===== src/rtl/stock_dir_pckg.sv =====
// Shared ITCH 5.0 constants for the message parser: type codes, body lengths,
// field byte offsets within the body, and the framing FSM state type.
package stock_dir_pckg;

  typedef enum logic [1:0] {
    LEN_HI = 2'd0,
    LEN_LO = 2'd1,
    BODY   = 2'd2
  } parse_state_t;

  localparam logic [7:0] TYPE_ADD      = 8'h41;  // 'A'
  localparam logic [7:0] TYPE_ADD_MPID = 8'h46;  // 'F'
  localparam logic [7:0] TYPE_DELETE   = 8'h44;  // 'D'
  localparam logic [7:0] TYPE_EXEC     = 8'h45;  // 'E'
  localparam logic [7:0] TYPE_CANCEL   = 8'h58;  // 'X'

  localparam logic [15:0] LEN_ADD      = 16'd36;
  localparam logic [15:0] LEN_ADD_MPID = 16'd40;
  localparam logic [15:0] LEN_DELETE   = 16'd19;
  localparam logic [15:0] LEN_EXEC     = 16'd31;
  localparam logic [15:0] LEN_CANCEL   = 16'd23;

  localparam logic [15:0] OFF_TYPE    = 16'd0;
  localparam logic [15:0] OFF_LOC_LO  = 16'd1;
  localparam logic [15:0] OFF_LOC_HI  = 16'd2;
  localparam logic [15:0] OFF_REF_LO  = 16'd11;
  localparam logic [15:0] OFF_REF_HI  = 16'd18;
  localparam logic [15:0] OFF_BS      = 16'd19;
  localparam logic [15:0] OFF_SH_LO   = 16'd20;
  localparam logic [15:0] OFF_SH_HI   = 16'd23;
  localparam logic [15:0] OFF_PX_LO   = 16'd32;
  localparam logic [15:0] OFF_PX_HI   = 16'd35;
  localparam logic [15:0] OFF_XSH_LO  = 16'd19;
  localparam logic [15:0] OFF_XSH_HI  = 16'd22;

  // Zero means "type not supported".
  function automatic logic [15:0] expected_len(input logic [7:0] msg_type);
    case (msg_type)
      TYPE_ADD:      return LEN_ADD;
      TYPE_ADD_MPID: return LEN_ADD_MPID;
      TYPE_DELETE:   return LEN_DELETE;
      TYPE_EXEC:     return LEN_EXEC;
      TYPE_CANCEL:   return LEN_CANCEL;
      default:       return 16'd0;
    endcase
  endfunction

  function automatic logic in_field(input logic [15:0] idx, input logic [15:0] lo,
                                    input logic [15:0] hi);
    return (idx >= lo) && (idx <= hi);
  endfunction

endpackage


===== src/rtl/itch_msg_parser.sv =====
// Length-prefixed ITCH 5.0 parser decoding A/F/D/E/X; results one cycle after the last byte.
// No backpressure: one byte per in_valid cycle. Optional locate filter: STOCK_FILTER_EN.
import stock_dir_pckg::*;

module itch_msg_parser #(
  parameter logic [15:0] TARGET_LOCATE = 16'd1
) (
  input  logic        clk,
  input  logic        reset,
  input  logic        in_valid,
  input  logic [7:0]  in_byte,
  output logic        new_instr,
  output logic [7:0]  message_type,
  output logic [7:0]  buy_sell_indicator,
  output logic [63:0] order_id,
  output logic [31:0] quantity,
  output logic [31:0] price,
  output logic [15:0] stock_locate,
  output logic        len_err
);

  parse_state_t state, state_nxt;
  logic [7:0]   len_hi, len_hi_nxt;
  logic [15:0]  msg_len, msg_len_nxt;
  logic [15:0]  cnt, cnt_nxt;

  // Field shift registers; shifted only while the counter is inside the field.
  logic [7:0]   type_sr, type_nxt;
  logic [15:0]  loc_sr, loc_nxt;
  logic [63:0]  ref_sr, ref_nxt;
  logic [7:0]   bs_sr, bs_nxt;
  logic [31:0]  sh_sr, sh_nxt;
  logic [31:0]  px_sr, px_nxt;
  logic [31:0]  xsh_sr, xsh_nxt;

  logic         last;
  logic [15:0]  exp_len;
  logic         known, len_ok, is_af, is_ex, filter_pass, emit, err;

  always_ff @(posedge clk or negedge reset) begin
    if (!reset) begin
      state   <= LEN_HI;
      len_hi  <= '0;
      msg_len <= '0;
      cnt     <= '0;
      type_sr <= '0;
      loc_sr  <= '0;
      ref_sr  <= '0;
      bs_sr   <= '0;
      sh_sr   <= '0;
      px_sr   <= '0;
      xsh_sr  <= '0;
    end else begin
      state   <= state_nxt;
      len_hi  <= len_hi_nxt;
      msg_len <= msg_len_nxt;
      cnt     <= cnt_nxt;
      type_sr <= type_nxt;
      loc_sr  <= loc_nxt;
      ref_sr  <= ref_nxt;
      bs_sr   <= bs_nxt;
      sh_sr   <= sh_nxt;
      px_sr   <= px_nxt;
      xsh_sr  <= xsh_nxt;
    end
  end

  always_comb begin
    state_nxt   = state;
    len_hi_nxt  = len_hi;
    msg_len_nxt = msg_len;
    cnt_nxt     = cnt;
    type_nxt    = type_sr;
    loc_nxt     = loc_sr;
    ref_nxt     = ref_sr;
    bs_nxt      = bs_sr;
    sh_nxt      = sh_sr;
    px_nxt      = px_sr;
    xsh_nxt     = xsh_sr;
    last        = 1'b0;
    if (in_valid) begin
      case (state)
        LEN_HI: begin
          len_hi_nxt = in_byte;
          state_nxt  = LEN_LO;
        end
        LEN_LO: begin
          msg_len_nxt = {len_hi, in_byte};
          cnt_nxt     = '0;
          state_nxt   = ({len_hi, in_byte} != 16'd0) ? BODY : LEN_HI;
        end
        BODY: begin
          if (cnt == OFF_TYPE)                       type_nxt = in_byte;
          if (in_field(cnt, OFF_LOC_LO, OFF_LOC_HI)) loc_nxt  = {loc_sr[7:0], in_byte};
          if (in_field(cnt, OFF_REF_LO, OFF_REF_HI)) ref_nxt  = {ref_sr[55:0], in_byte};
          if (cnt == OFF_BS)                         bs_nxt   = in_byte;
          if (in_field(cnt, OFF_SH_LO, OFF_SH_HI))   sh_nxt   = {sh_sr[23:0], in_byte};
          if (in_field(cnt, OFF_PX_LO, OFF_PX_HI))   px_nxt   = {px_sr[23:0], in_byte};
          if (in_field(cnt, OFF_XSH_LO, OFF_XSH_HI)) xsh_nxt  = {xsh_sr[23:0], in_byte};
          if (cnt == msg_len - 16'd1) begin
            last      = 1'b1;
            cnt_nxt   = '0;
            state_nxt = LEN_HI;
          end else begin
            cnt_nxt = cnt + 16'd1;
          end
        end
        default: state_nxt = LEN_HI;
      endcase
    end
  end

  // Decode uses the *_nxt views so a field ending on the final byte is complete.
  always_comb begin
    exp_len = expected_len(type_nxt);
    known   = (exp_len != 16'd0);
    len_ok  = (msg_len == exp_len);
    is_af   = (type_nxt == TYPE_ADD) || (type_nxt == TYPE_ADD_MPID);
    is_ex   = (type_nxt == TYPE_EXEC) || (type_nxt == TYPE_CANCEL);
  end

`ifdef STOCK_FILTER_EN
  assign filter_pass = (loc_nxt == TARGET_LOCATE);
`else
  logic unused_target;
  assign unused_target = &{1'b0, TARGET_LOCATE};
  assign filter_pass   = 1'b1;
`endif

  assign emit = last && known && len_ok && filter_pass;
  assign err  = last && known && !len_ok;

  always_ff @(posedge clk or negedge reset) begin
    if (!reset) begin
      new_instr          <= 1'b0;
      len_err            <= 1'b0;
      message_type       <= '0;
      buy_sell_indicator <= '0;
      order_id           <= '0;
      quantity           <= '0;
      price              <= '0;
      stock_locate       <= '0;
    end else begin
      new_instr <= emit;
      len_err   <= err;
      if (emit) begin
        message_type       <= type_nxt;
        buy_sell_indicator <= is_af ? bs_nxt : 8'h00;
        order_id           <= ref_nxt;
        quantity           <= is_af ? sh_nxt : (is_ex ? xsh_nxt : 32'd0);
        price              <= is_af ? px_nxt : 32'd0;
        stock_locate       <= loc_nxt;
      end
    end
  end

endmodule

===== config.mk =====
export PLATFORM = asap7
export DESIGN_NAME = itch_msg_parser
export DESIGN_NICKNAME = d
export VERILOG_FILES = /design/src/rtl/stock_dir_pckg.sv /design/src/rtl/itch_msg_parser.sv
export SDC_FILE = /design/constraint.sdc
export NUM_CORES = 1
export LEC_CHECK = 0
export ABC_AREA = 1
export BUFFER_PORTS_ARGS = -buffer_cell BUFx2_ASAP7_75t_R
export CAP_MARGIN = 10
export CORE_UTILIZATION = 61
export CORNER = TC
export DETAILED_ROUTE_END_ITERATION = 7
export GPL_ROUTABILITY_DRIVEN = 0
export GPL_TIMING_DRIVEN = 0
export PLACE_DENSITY = 0.8
export RECOVER_POWER = 25
export SYNTH_ARGS = -nofsm -noshare
export SYNTH_HDL_FRONTEND = slang
export SYNTH_SLANG_ARGS = --single-unit

===== constraint.sdc =====
# times in ps, capacitances in fF
create_clock -name clk -period 650 [get_ports clk]
set_input_delay 162.5 -clock clk [delete_from_list [all_inputs] [get_ports clk]]
set_output_delay 162.5 -clock clk [all_outputs]
set_load 0.5 [all_outputs]

Yosys cells after proc, flatten, opt, wreduce, memory -nomap -nowiden:

Index checks and enable logic that the tools add are counted.

* add/subtract/negate cells: 2
* magnitude comparators: 10
* eq/ne operators: 11
* muxes and demuxes: 34
* reduce and logical (&&, ||, !) cells: 20

Operators by type and width (number)
* $mux 32: 12
* $mux 64: 3
* $mux 16: 4
* $mux 8: 7
* $le 16x5->1 const B: 3
* $eq 8x7->1 const B: 5
* $eq 16x16->1: 2
* $ge 16x5->1 const B: 2
* $pmux 16 s2: 1
* $reduce_bool 16->1: 2
* $pmux 6 s5: 1
* $add 16x1->16 const B: 1
* $eq 16x5->1 const B: 1
* $ge 16x1->1 const B: 1
* $ge 16x4->1 const B: 1
* $ge 16x6->1 const B: 1
* $le 16x2->1 const B: 1
* $le 16x6->1 const B: 1
* $logic_not 16->1: 1
* $sub 16x1->16 const B: 1
* $logic_and 1x1->1: 8
* $reduce_and 2->1: 4
* $pmux 2 s3: 1
* $mux 2: 2
* other kinds (8): 11

* register bits: 396
* input port bits: 11
* logic and storage cells: 96

Depth between registers and ports, before layout:

Gate-level depths: netlist of run 1.

* word-level depth: 9
* depth in mapped cells: 21
* mapped depth without buffers: 18

Worst setup path after synthesis of run 1:

No wires, ideal clock.

* path type: input to register
* start: in in_valid
* end: reg price[12]
* setup time: 21.1 ps
* data arrival time: 538.2 ps
* required time: 628.9 ps
* setup slack: 90.6 ps
* cell stages on the path: 16
* buffers on the path: 2
* cell sequence: AND3x1 -> INVx1 -> OAI21x1 -> NAND2x2 -> NAND2x1 -> NOR2x1 -> NAND2x1 -> NAND2x2 -> OA21x2 -> INVx1 -> AOI21x1 -> NAND2x2 -> BUFx4f -> BUFx3 -> OAI21x1 -> NAND2x2

* longest elaborated chain between the ends: 6

Ends and longest elaborated chain
* start: declaration: line itch_msg_parser.sv:10 `input logic in_valid,`
* $mux 8: line itch_msg_parser.sv:81 `if (in_valid) begin`
* $eq 8x7->1 (on tied branches): line stock_dir_pckg.sv:38, itch_msg_parser.sv:118
* $pmux 6 s5: line stock_dir_pckg.sv:38 `case (msg_type)`
* $reduce_bool 16->1: line itch_msg_parser.sv:116 `known = (exp_len != 16'd0);`
* $logic_and 1x1->1 (2 in a row): line itch_msg_parser.sv:130 `assign emit = last && known && len_ok && filter_pass;`
* end signal: assignment: line itch_msg_parser.sv:151 `price <= is_af ? px_nxt : 32'd0;`
* end: declaration: line itch_msg_parser.sv:17 `output logic [31:0] price,`

Several ways; a longest one is shown, not always the timed one.
A chain may end at the register's enable or synchronous reset.

Final worst setup path of run 1:

* start: reg cnt[7]
* end: reg message_type[3]

* longest elaborated chain between the ends: 9

Ends and longest elaborated chain
* start: declaration: line itch_msg_parser.sv:25 `logic [15:0] cnt, cnt_nxt;`
* start signal: assignment: line itch_msg_parser.sv:57 `cnt <= cnt_nxt;`
* $logic_not 16->1: line itch_msg_parser.sv:93 `if (cnt == OFF_TYPE) type_nxt = in_byte;`
* $mux 8: line itch_msg_parser.sv:93
* $mux 8: line itch_msg_parser.sv:82 `case (state)`
* $mux 8: line itch_msg_parser.sv:81
* $eq 8x7->1: line stock_dir_pckg.sv:38
* $pmux 6 s5: line stock_dir_pckg.sv:38
* $reduce_bool 16->1: line itch_msg_parser.sv:116
* $logic_and 1x1->1 (2 in a row): line itch_msg_parser.sv:130
* end signal: assignment: line itch_msg_parser.sv:147 `message_type <= type_nxt;`
* end: declaration: line itch_msg_parser.sv:13 `output logic [7:0] message_type,`

Several ways; a longest one is shown, not always the timed one.

==> flow_summary.yaml, run 1 <==
status:
  outcome: "finished, violations left"
  violations: "slew limit"
grt:
  grt-ovfl-total: 0
  grt_pass1_wl_um: 10000
  grt_pass1_vias: 18900
  grt_usage_pct: 12.5
  grt_max_degree: 90
critical_path:
  end_kind: "register"
  cp.arrival_ps: 684
  worst-path-max-fanout: 10
  r2r-start: "cnt[7]"
  start_kind: "register"
  worstSetupPathType: "register to register"
  crit_required_ps: 733
  cp-startpoint: "cnt[7]"
layout:
  drive_gt1_share_pct: 19.7
  regArea_um2: 150
  fin_cells: 2992
  nNetsFinal: 2821
  fillCellCount: 2623
  multi_input_area_um2: 134
  finalInstanceArea_um2: 363
  num_antenna_cells: 0
  area_growth_syn_to_layout_pct: 13.9
floorplan:
  pin_count: 173
  num_rows: 84
  dieWidth_um: 24.8
  start_util_pct: 61.6
  die_area_um2: 617
  core-area_um2: 517
  die_y_um: 24.8
clock_network:
  cts_inserted_buffers: 23
  insertion_delay_ps: 97
  post-cts-setup-buffers: 0
  clkTransAtPathRegs_ps: 19
  cts-root-buf: "BUFx8"
  cts_buffer_depth: 3
  cts_resized: 0
  clock-sinks: 396
  hold_buffers: 0
  htree_levels: 1
  cts_tree: "done"
placement:
  portBuffers: 167
  post_dp_cell_area_um2: 354
  dpl_worst_slack_ps: -12.4
  dp_hpwl_um: 4860
  dp.cells: 2953
synth:
  synth_cell_type_count: 35
  ys_top_cells_by_area: "DFFASRHQNx1, NAND3x1, NOR2x1, OAI21x1, NAND2x1"
  yosysWarningCount: 1
  yosys_most_used_dff: "DFFASRHQNx1"
  synth-seq-area-share_pct: 47.2
  synthCells: 2219
  syn_area_per_cell_um2: 0.143
  async_flop_share_pct: 100
  syn_area_um2: 318
  ys_ff_latch: 396
  synth.top_cells.by_count: "DFFASRHQNx1, INVx1, NOR2x1, NAND2x1, AO21x1"
  yosys.area.top_type_share_pct: 47.2
  synth_most_common_cell: "DFFASRHQNx1"
  synth_top_area_cell: "DFFASRHQNx1"
power_and_ir_drop:
  powerDensity_nw_per_um2: 3270
  ir_worst_vdd_mv: 1.74
  power.leakage_nw: 293
sta:
  clock_skew_ps: 12.4
  max_freq_mhz: 1660
  setup_violations: 0
  period_share_pct: 92.5
  final.min_clock_period_ps: 601
  maxSlewViolCount: 244
  relSlewSlack_pct: -47.3
  grt_setup_unrepaired: "false"
  worst_slack_ps: 48.7
  worst_slew_pin_slew_ps: 471
  hold_viol: 0
routing:
  drt_wl_total_um: 6400
  wl_per_cell_um: 2.14
  drc: 0
  via_per_inst: 6.88
  drtAntennaViolNets: 0
  m3_wirelength_um: 3400
  drt_iter0_markers: 540
  vias: 20600
  wl_m4_um: 702
  top_layer: "M5"
  wl_m2_um: 2160
  firstDrtPassIters: 4
flow_run:
  cap_violations: 0
worst_hold_path:
  hp-start: "message_type[5]"
  hold_path.class: "register to register"
[critical path, cell delays in order (launching register included)]
cell         delay (ps)
DFFASRHQNx1          90
NAND2x2              35
NOR2x2               20
NAND2x2              20
NOR2x2               24
BUFx12f              32
NAND3x2              17
NAND2x1              19
AND2x2               32
NAND2x1              27
AOI21x1              24
BUFx3                35
OAI21x1              33
NOR2x2               28
BUFx3                40
BUFx3                45
NAND3x1              34
NAND2x1              12
[per-stage QoR]
| step | power, mW | utilization [%] | setup TNS (ps) | hold WS, ps |
|---|---|---|---|---|
| 4_1_cts | 1.19 | 70.4 | 0 | 60.0 |
| 5_1_grt | 1.22 | 70.2 | 0 | 61.7 |
| 6_report | 1.19 | 70.2 | 0 | 60.1 |
| 3_3_place_gp | 0.670 | 68.2 | -85383 | 59.7 |
| 2_1_floorplan | 0.639 | - | 0 | 57.0 |
| 3_5_place_dp | 0.667 | 68.6 | -383 | 59.9 |
[registers in the layout, summed over array words and instances (netlist names)]
signal / count
bs_sr: 8
sh_sr: 32
order_id: 64
cnt: 16
type_sr: 8
quantity: 32
state: 2
msg_len: 16
px_sr: 32
price: 32
buy_sell_indicator: 8
len_hi: 8
loc_sr: 16
len_err: 1
stock_locate: 16
new_instr: 1
message_type: 8
xsh_sr: 32
ref_sr: 64
[layout by cell type (no fill, tap or decap), types with 13 or more instances in the layout]
| master | n |
|---|---|
| NAND2x1 | 212 |
| NAND3x1 | 172 |
| OAI21x1 | 181 |
| AO21x1 | 206 |
| BUFx2 | 320 |
| TIEHIx1 | 396 |
| BUFx16f | 20 |
| NOR2x1 | 255 |
| OA21x2 | 14 |
| XOR2x2 | 24 |
| AND3x1 | 15 |
| BUFx3 | 38 |
| INVx1 | 363 |
| AO22x1 | 32 |
| DFFASRHQNx1 | 396 |
| BUFx6f | 13 |
| AND2x2 | 55 |
| NAND2x2 | 18 |
[layer usage]
layer	vias to the layer above	GRT usage, %
M1	7590	-
M2	11600	29.6
M5	0	1.56
M7	-	0
M4	157	2.41
M6	0	0
M3	1237	27.5
[kinds of logic after synthesis]
logic type,after synthesis,share of synthesized area (%)
DFF,396,47.2
buffers and inverters,582,10.7
other,1,0.0137
AOI/OAI and AO/OA,451,14.8
xor gates and xnor gates,27,1.36
and+or+nand+nor,762,25.9
[layout make-up]
cell class / instances / share of cell area, %
clock inverters: 7 / 0.249
multi-input cells: 1240 / 36.9
well taps: 168 / 1.35
repair buffers: 171 / 3.54
inverters: 368 / 4.46
flip-flops and latches: 396 / 41.4
tie cells: 396 / 4.78
plain buffers: 214 / 4.95
clock buffers: 32 / 2.32
[final timing paths]
| path | end | slack (ps) | cells past startpoint |
|---|---|---|---|
| max reg2reg | message_type[3] | 49 | 17 |
| min | message_type[5] | 60 | 1 |
| max in group asynchronous | state[1] | 82 | 3 |
| max | message_type[3] | 49 | 17 |
| min in group asynchronous | new_instr | 116 | 1 |
| min reg2reg | message_type[5] | 60 | 1 |
[report_power, final]
| part | switching (mW) | internal, mW |
|---|---|---|
| logic | 0.0781 | 0.0346 |
| clock network | 0.255 | 0.277 |
| registers | 0.0138 | 0.528 |
| total | 0.347 | 0.840 |
Power figures use the tool's default switching activity.
==> run 2: changes to the inputs <==
CORE_UTILIZATION = 65   (was 61)
PLACE_DENSITY = 0.85   (was 0.8)
clock period = 770 ps   (was 650 ps; I/O delays follow)
==> run 2 against run 1 <==
The run still ends with slew limit unresolved. Non-clock buffer count is the same. Final area rose by 0.15%. Critical path depth increased by 2. Sequential share of layout area fell by 0.061 points. Clock skew is 1.2 ps lower. Register-to-register slack improved by 110 ps. Routed wire length is 0.50% higher. First-iteration DRC count down 6.7%. Combinational power shrank 15%. Count of clock-buffer cells in the layout increased by 2. Highest routed layer unchanged.
==> flow_summary.yaml, run 2 (synthesis results as in run 1) <==
placement:
  dpl_worst_slack_ps: 71.2
  dp.cells: 2947
  dp_hpwl_um: 4860
  portBuffers: 167
power_and_ir_drop:
  p_sw_mw: 0.294
  p_comb_share_pct: 9.5
  power.leakage_nw: 294
  swShare_pct: 29.2
  seq_power_share_pct: 45.3
  p_clk_share_pct: 45.1
  power_mw: 1.01
  powerDensity_nw_per_um2: 2780
  ir_worst_vdd_mv: 3.07
  p_int_mw: 0.713
routing:
  drt_wl_total_um: 6430
  firstDrtPassIters: 4
  vias: 20600
  drc: 0
  drtAntennaViolNets: 0
  drt_iter0_markers: 504
  via_per_inst: 6.91
  wl_per_cell_um: 2.15
sta:
  relSlewSlack_pct: -48.0
  worst_slack_ps: 158
  final.min_clock_period_ps: 612
  period_share_pct: 79.5
  clock_skew_ps: 11.2
  worst_slew_pin_slew_ps: 474
  hold_viol: 0
  grt_setup_unrepaired: "false"
  setup_violations: 0
  max_freq_mhz: 1630
  maxSlewViolCount: 157
grt:
  use_m2_pct: 31.1
  grtUsagem3_pct: 29.9
  globalRoutem4Util_pct: 2.36
  grt_pass1_wl_um: 10200
  grt_usage_pct: 13.3
  top_usage_layer: "M2"
  grt-ovfl-total: 0
  grt_pass1_vias: 19100
  grt_max_degree: 102
layout:
  layout_common_cells: "DFFASRHQNx1, TIEHIx1, INVx1"
  regArea_um2: 150
  area_growth_syn_to_layout_pct: 14.1
  num_antenna_cells: 0
  drive_gt1_share_pct: 19.7
  fillCellCount: 2315
  final_core_util_pct: 75.2
  fin_cells: 2987
  multi_input_area_um2: 134
  nNetsFinal: 2820
  reg.largest.list: "order_id: 64 flops, ref_sr: 64 flops"
status:
  outcome: "finished, violations left"
  violations: "slew limit"
floorplan:
  start_util_pct: 65.9
  num_rows: 81
  die_y_um: 24.1
  dieWidth_um: 24.1
  die_area_um2: 582
  pin_count: 173
  core-area_um2: 483
critical_path:
  crit_cells: 19
  worst-path-max-fanout: 10
  cp.arrival_ps: 682
  crit_buf_inv: 4
  critPathTopFamily: "simple AND/OR/NAND/NOR gates"
  worstSetupPathType: "register to register"
  crit_chain: "NAND2x2 -> NOR2x2 -> NAND2x2 -> NOR2x2 -> BUFx12f -> NAND3x2 -> NAND2x1 -> NAND2x1 -> NOR2x1 -> NAND2x1 -> NAND2x2 -> OA21x2 -> INVx1 -> AOI21x1 -> NAND2x2 -> BUFx3 -> BUFx3 -> OAI21x1 -> NAND2x1"
  crit_slowest_cell: "DFFASRHQNx1"
  crit_required_ps: 840
  end_kind: "register"
  rr_worst_depth: 19
  start_kind: "register"
  slowest_delay_ps: 89
worst_hold_path:
  min_path_cells: 1
  hold_path.class: "register to register"
clock_network:
  htree_levels: 1
  cts-root-buf: "BUFx8"
  cts_buffer_depth: 3
  cts_inserted_buffers: 22
  clkTransAtPathRegs_ps: 19
  cts_resized: 0
  cts_tree: "done"
  insertion_delay_ps: 96
  post-cts-setup-buffers: 0
  hold_buffers: 0
  clock-sinks: 396
flow_run:
  cap_violations: 0
## run 2: changes by cell type in the layout (fill, tap and decap cells not counted), sizes merged
cell and change:
BUF +2, INV -2, CKINVDC +1
## run 2: worst paths after layout
check / from / end / slack, ps
worst max-delay path: cnt[7] / buy_sell_indicator[3] / 158
worst min-delay path: message_type[7] / message_type[7] / 60
worst max register to register: cnt[7] / buy_sell_indicator[3] / 158
worst min register to register: message_type[7] / message_type[7] / 60
max in group asynchronous: reset / price[6] / 165
min in group asynchronous: reset / new_instr / 127
## run 2: stage by stage
step | area, um2 | hold slack (ps) | TNS [ps]
after floorplan | 336 | 57.0 | 0
after global placement | 352 | 59.2 | -47337
after detailed placement | 354 | 58.8 | 0
after CTS | 364 | 59.7 | 0
after global routing | 363 | 61.8 | 0
final | 363 | 60.3 | 0
## run 2: area by class of cell
class                           instances  share of cell area (%)
Tie cell                              396                    4.77
Clock buffer                           34                    2.39
Buffer                                214                    4.95
Timing Repair Buffer                  171                    3.63
Clock inverter                          6                   0.281
Sequential cell                       396                    41.3
Multi-Input combinational cell       1240                    36.9
Inverter                              368                    4.46
Tap cell                              162                    1.30
## run 2: layer usage
layer	part of all wire [%]	routed length (um)
M7	0	0
M6	0	0
M5	2.0	131
M4	11	736
M3	54	3470
M2	33	2090
## run 2: power groups by stage
stage	Sequential, mW	Combinational, mW	Clock (mW)
floorplan	0.466	0.0738	0
global placement	0.475	0.0910	0
detailed placement	0.468	0.0961	0
CTS	0.457	0.0960	0.455
global route	0.456	0.101	0.473
finish	0.457	0.0961	0.455
==> run 3: changes to the inputs <==
CORE_UTILIZATION = 55   (was 65)
PLACE_DENSITY = 0.76   (was 0.85)
clock period = 510 ps   (was 770 ps; I/O delays follow)
==> run 3 against run 2 <==
The flow finishes with violations (slew limit, setup timing). Fmax increased by 16%. Final area is 3.8% higher. Count of clock-buffer cells in the layout did not move. Register-to-register slack worse by 180 ps. Cell count grew 2.5%. Clock skew up 0.79 ps. Largest power group is now the clock network.
==> flow_summary.yaml, run 3 (synthesis results as in run 1) <==
grt:
  use_m2_pct: 26.9
  grt_pass1_vias: 18800
  grtUsagem3_pct: 25.0
  top_usage_layer: "M2"
  grt_max_degree: 110
  grt_usage_pct: 11.4
  grt-ovfl-total: 0
  grt_pass1_wl_um: 10100
  globalRoutem4Util_pct: 2.34
floorplan:
  core-area_um2: 570
  num_rows: 88
  die_area_um2: 679
  dieWidth_um: 26.1
  die_y_um: 26.1
  pin_count: 173
  start_util_pct: 55.9
power_and_ir_drop:
  power_mw: 1.55
  powerDensity_nw_per_um2: 4120
  power.leakage_nw: 328
  ir_worst_vdd_mv: 2.44
routing:
  wl_per_cell_um: 2.13
  drt_iter0_markers: 391
  drc: 0
  via_per_inst: 6.74
  firstDrtPassIters: 4
  drt_wl_total_um: 6520
  drtAntennaViolNets: 0
  vias: 20600
sta:
  clock_skew_ps: 12.0
  max_freq_mhz: 1900
  hold_viol: 0
  grt_setup_unrepaired: "true"
  maxSlewViolCount: 188
  relSlewSlack_pct: -56.7
  hold-worst-slack_ps: 60.0
  worst_slew_pin_slew_ps: 501
  worst_slack_ps: -17.0
  final.min_clock_period_ps: 527
  setup_violations: 135
  period_share_pct: 103
critical_path:
  r2r-start: "cnt[11]"
  r2r_slack_ps: -17
  timing.rr.end: "price[5]"
  worstSetupPathType: "register to register"
  cp.arrival_ps: 597
  end_kind: "register"
  worst-path-max-fanout: 10
  crit_required_ps: 580
  rr_worst_depth: 20
  start_kind: "register"
placement:
  post_dp_cell_area_um2: 354
  portBuffers: 167
  dp_hpwl_um: 4750
clock_network:
  clkTransAtPathRegs_ps: 20
  htree_levels: 1
  cts-root-buf: "BUFx8"
  cts_tree: "done"
  cts_buffer_depth: 3
  insertion_delay_ps: 97
  cts_inserted_buffers: 23
  clock-sinks: 396
  hold_buffers: 0
layout:
  num_antenna_cells: 0
  layout_common_cells: "DFFASRHQNx1, TIEHIx1, INVx1"
  final_core_util_pct: 66.2
  drive_gt1_share_pct: 22.3
  nNetsFinal: 2880
  reg.largest.list: "order_id: 64 flops, ref_sr: 64 flops"
  area_growth_syn_to_layout_pct: 18.4
  finalInstanceArea_um2: 377
worst_hold_path:
  hold_path_end: "message_type[7]"
  hp-start: "message_type[7]"
  hold_path.class: "register to register"
  min_path_cells: 1
status:
  outcome: "finished, violations left"
  violations: "slew limit, setup timing"
flow_run:
  cap_violations: 0
==> run 3: cell count changes in the layout (fill, tap and decap cells not counted), moves of 4 or more <==
| cell | change |
|---|---|
| BUFx12f | +24 |
| BUFx2 | -7 |
| BUFx3 | +16 |
| BUFx4 | -4 |
| BUFx4f | -4 |
| BUFx6f | +32 |
| INVx3 | +4 |
| NAND2x1 | -11 |
| NAND2x2 | +12 |
| NAND3x1 | -10 |
| NAND3x2 | +10 |
| NOR2x1 | -5 |
| NOR2x2 | +5 |
==> run 3: worst max-delay path, cell delays in order, from the launching register on <==
cell,delay (ps)
DFFASRHQNx1,62
BUFx6f,23
NAND2x1,11
NOR2x1,23
NAND2x2,20
NOR2x2,25
BUFx6f,31
NAND3x1,17
NAND2x1,21
NAND2x1,17
NOR2x1,18
NAND2x1,23
NAND2x2,22
OA21x2,32
INVx2,9
AOI21x1,12
NAND2x2,27
BUFx12f,29
BUFx6f,29
OAI21x1,13
NAND2x1,16
==> run 3: what timing repair did <==
item | 4_1_cts | 5_1_grt
gates resized for setup | 107 | 44
setup endpoints to repair | 172 | 172
cloned | 6 | 2
setup buffers | 24 | 28
pin swaps | 27 | 22
==> run 3: area by class of cell <==
class / count / area (um2)
sequential: 396 / 150
clock buffer: 34 / 8.78
clock inverter: 8 / 0.729
tap: 176 / 5.13
multi-input combinational: 1241 / 136
inverter: 368 / 16.2
buffer: 214 / 22.9
tie: 396 / 17.3
timing repair buffer: 229 / 19.3
fill: 2850 / 193
==> run 3: report_power, final <==
group          switching (mW)  internal [mW]  leakage, nW
clock                   0.328          0.366         14.4
sequential             0.0108          0.672         69.9
combinational           0.112         0.0649          244
total                   0.451           1.10          328
==> run 3: worst max-delay path by stage <==
stage | start | endpoint | slack [ps] | cells past startpoint
floorplan | in_valid | price[22] | 2 | 17
global placement | reset | order_id[32] | -374 | 1
detailed placement | in_valid | buy_sell_indicator[4] | -91 | 17
CTS | msg_len[2] | cnt[12] | -12 | 14
global route | cnt[10] | price[5] | -29 | 19
finish | cnt[11] | price[5] | -17 | 20
==> run 3: per-stage QoR <==
stage	setup slack [ps]	cells	setup TNS (ps)
after floorplan	1.64	2614	0
after global placement	-374	2957	-144491
after detailed placement	-91.2	2960	-13022
after CTS	-11.8	3032	-683
after global routing	-29.0	3062	-2957
final	-17.0	3062	-1068
==> run 3: routing by layer <==
metal / share of wire (%) / vias to the layer above / wire, um
M2: 34 / 11500 / 2250
M5: 2.1 / 0 / 134
M6: 0 / 0 / 0
M7: 0 / - / 0
M3: 53 / 1234 / 3460
M4: 10 / 144 / 673
M1: - / 7703 / -
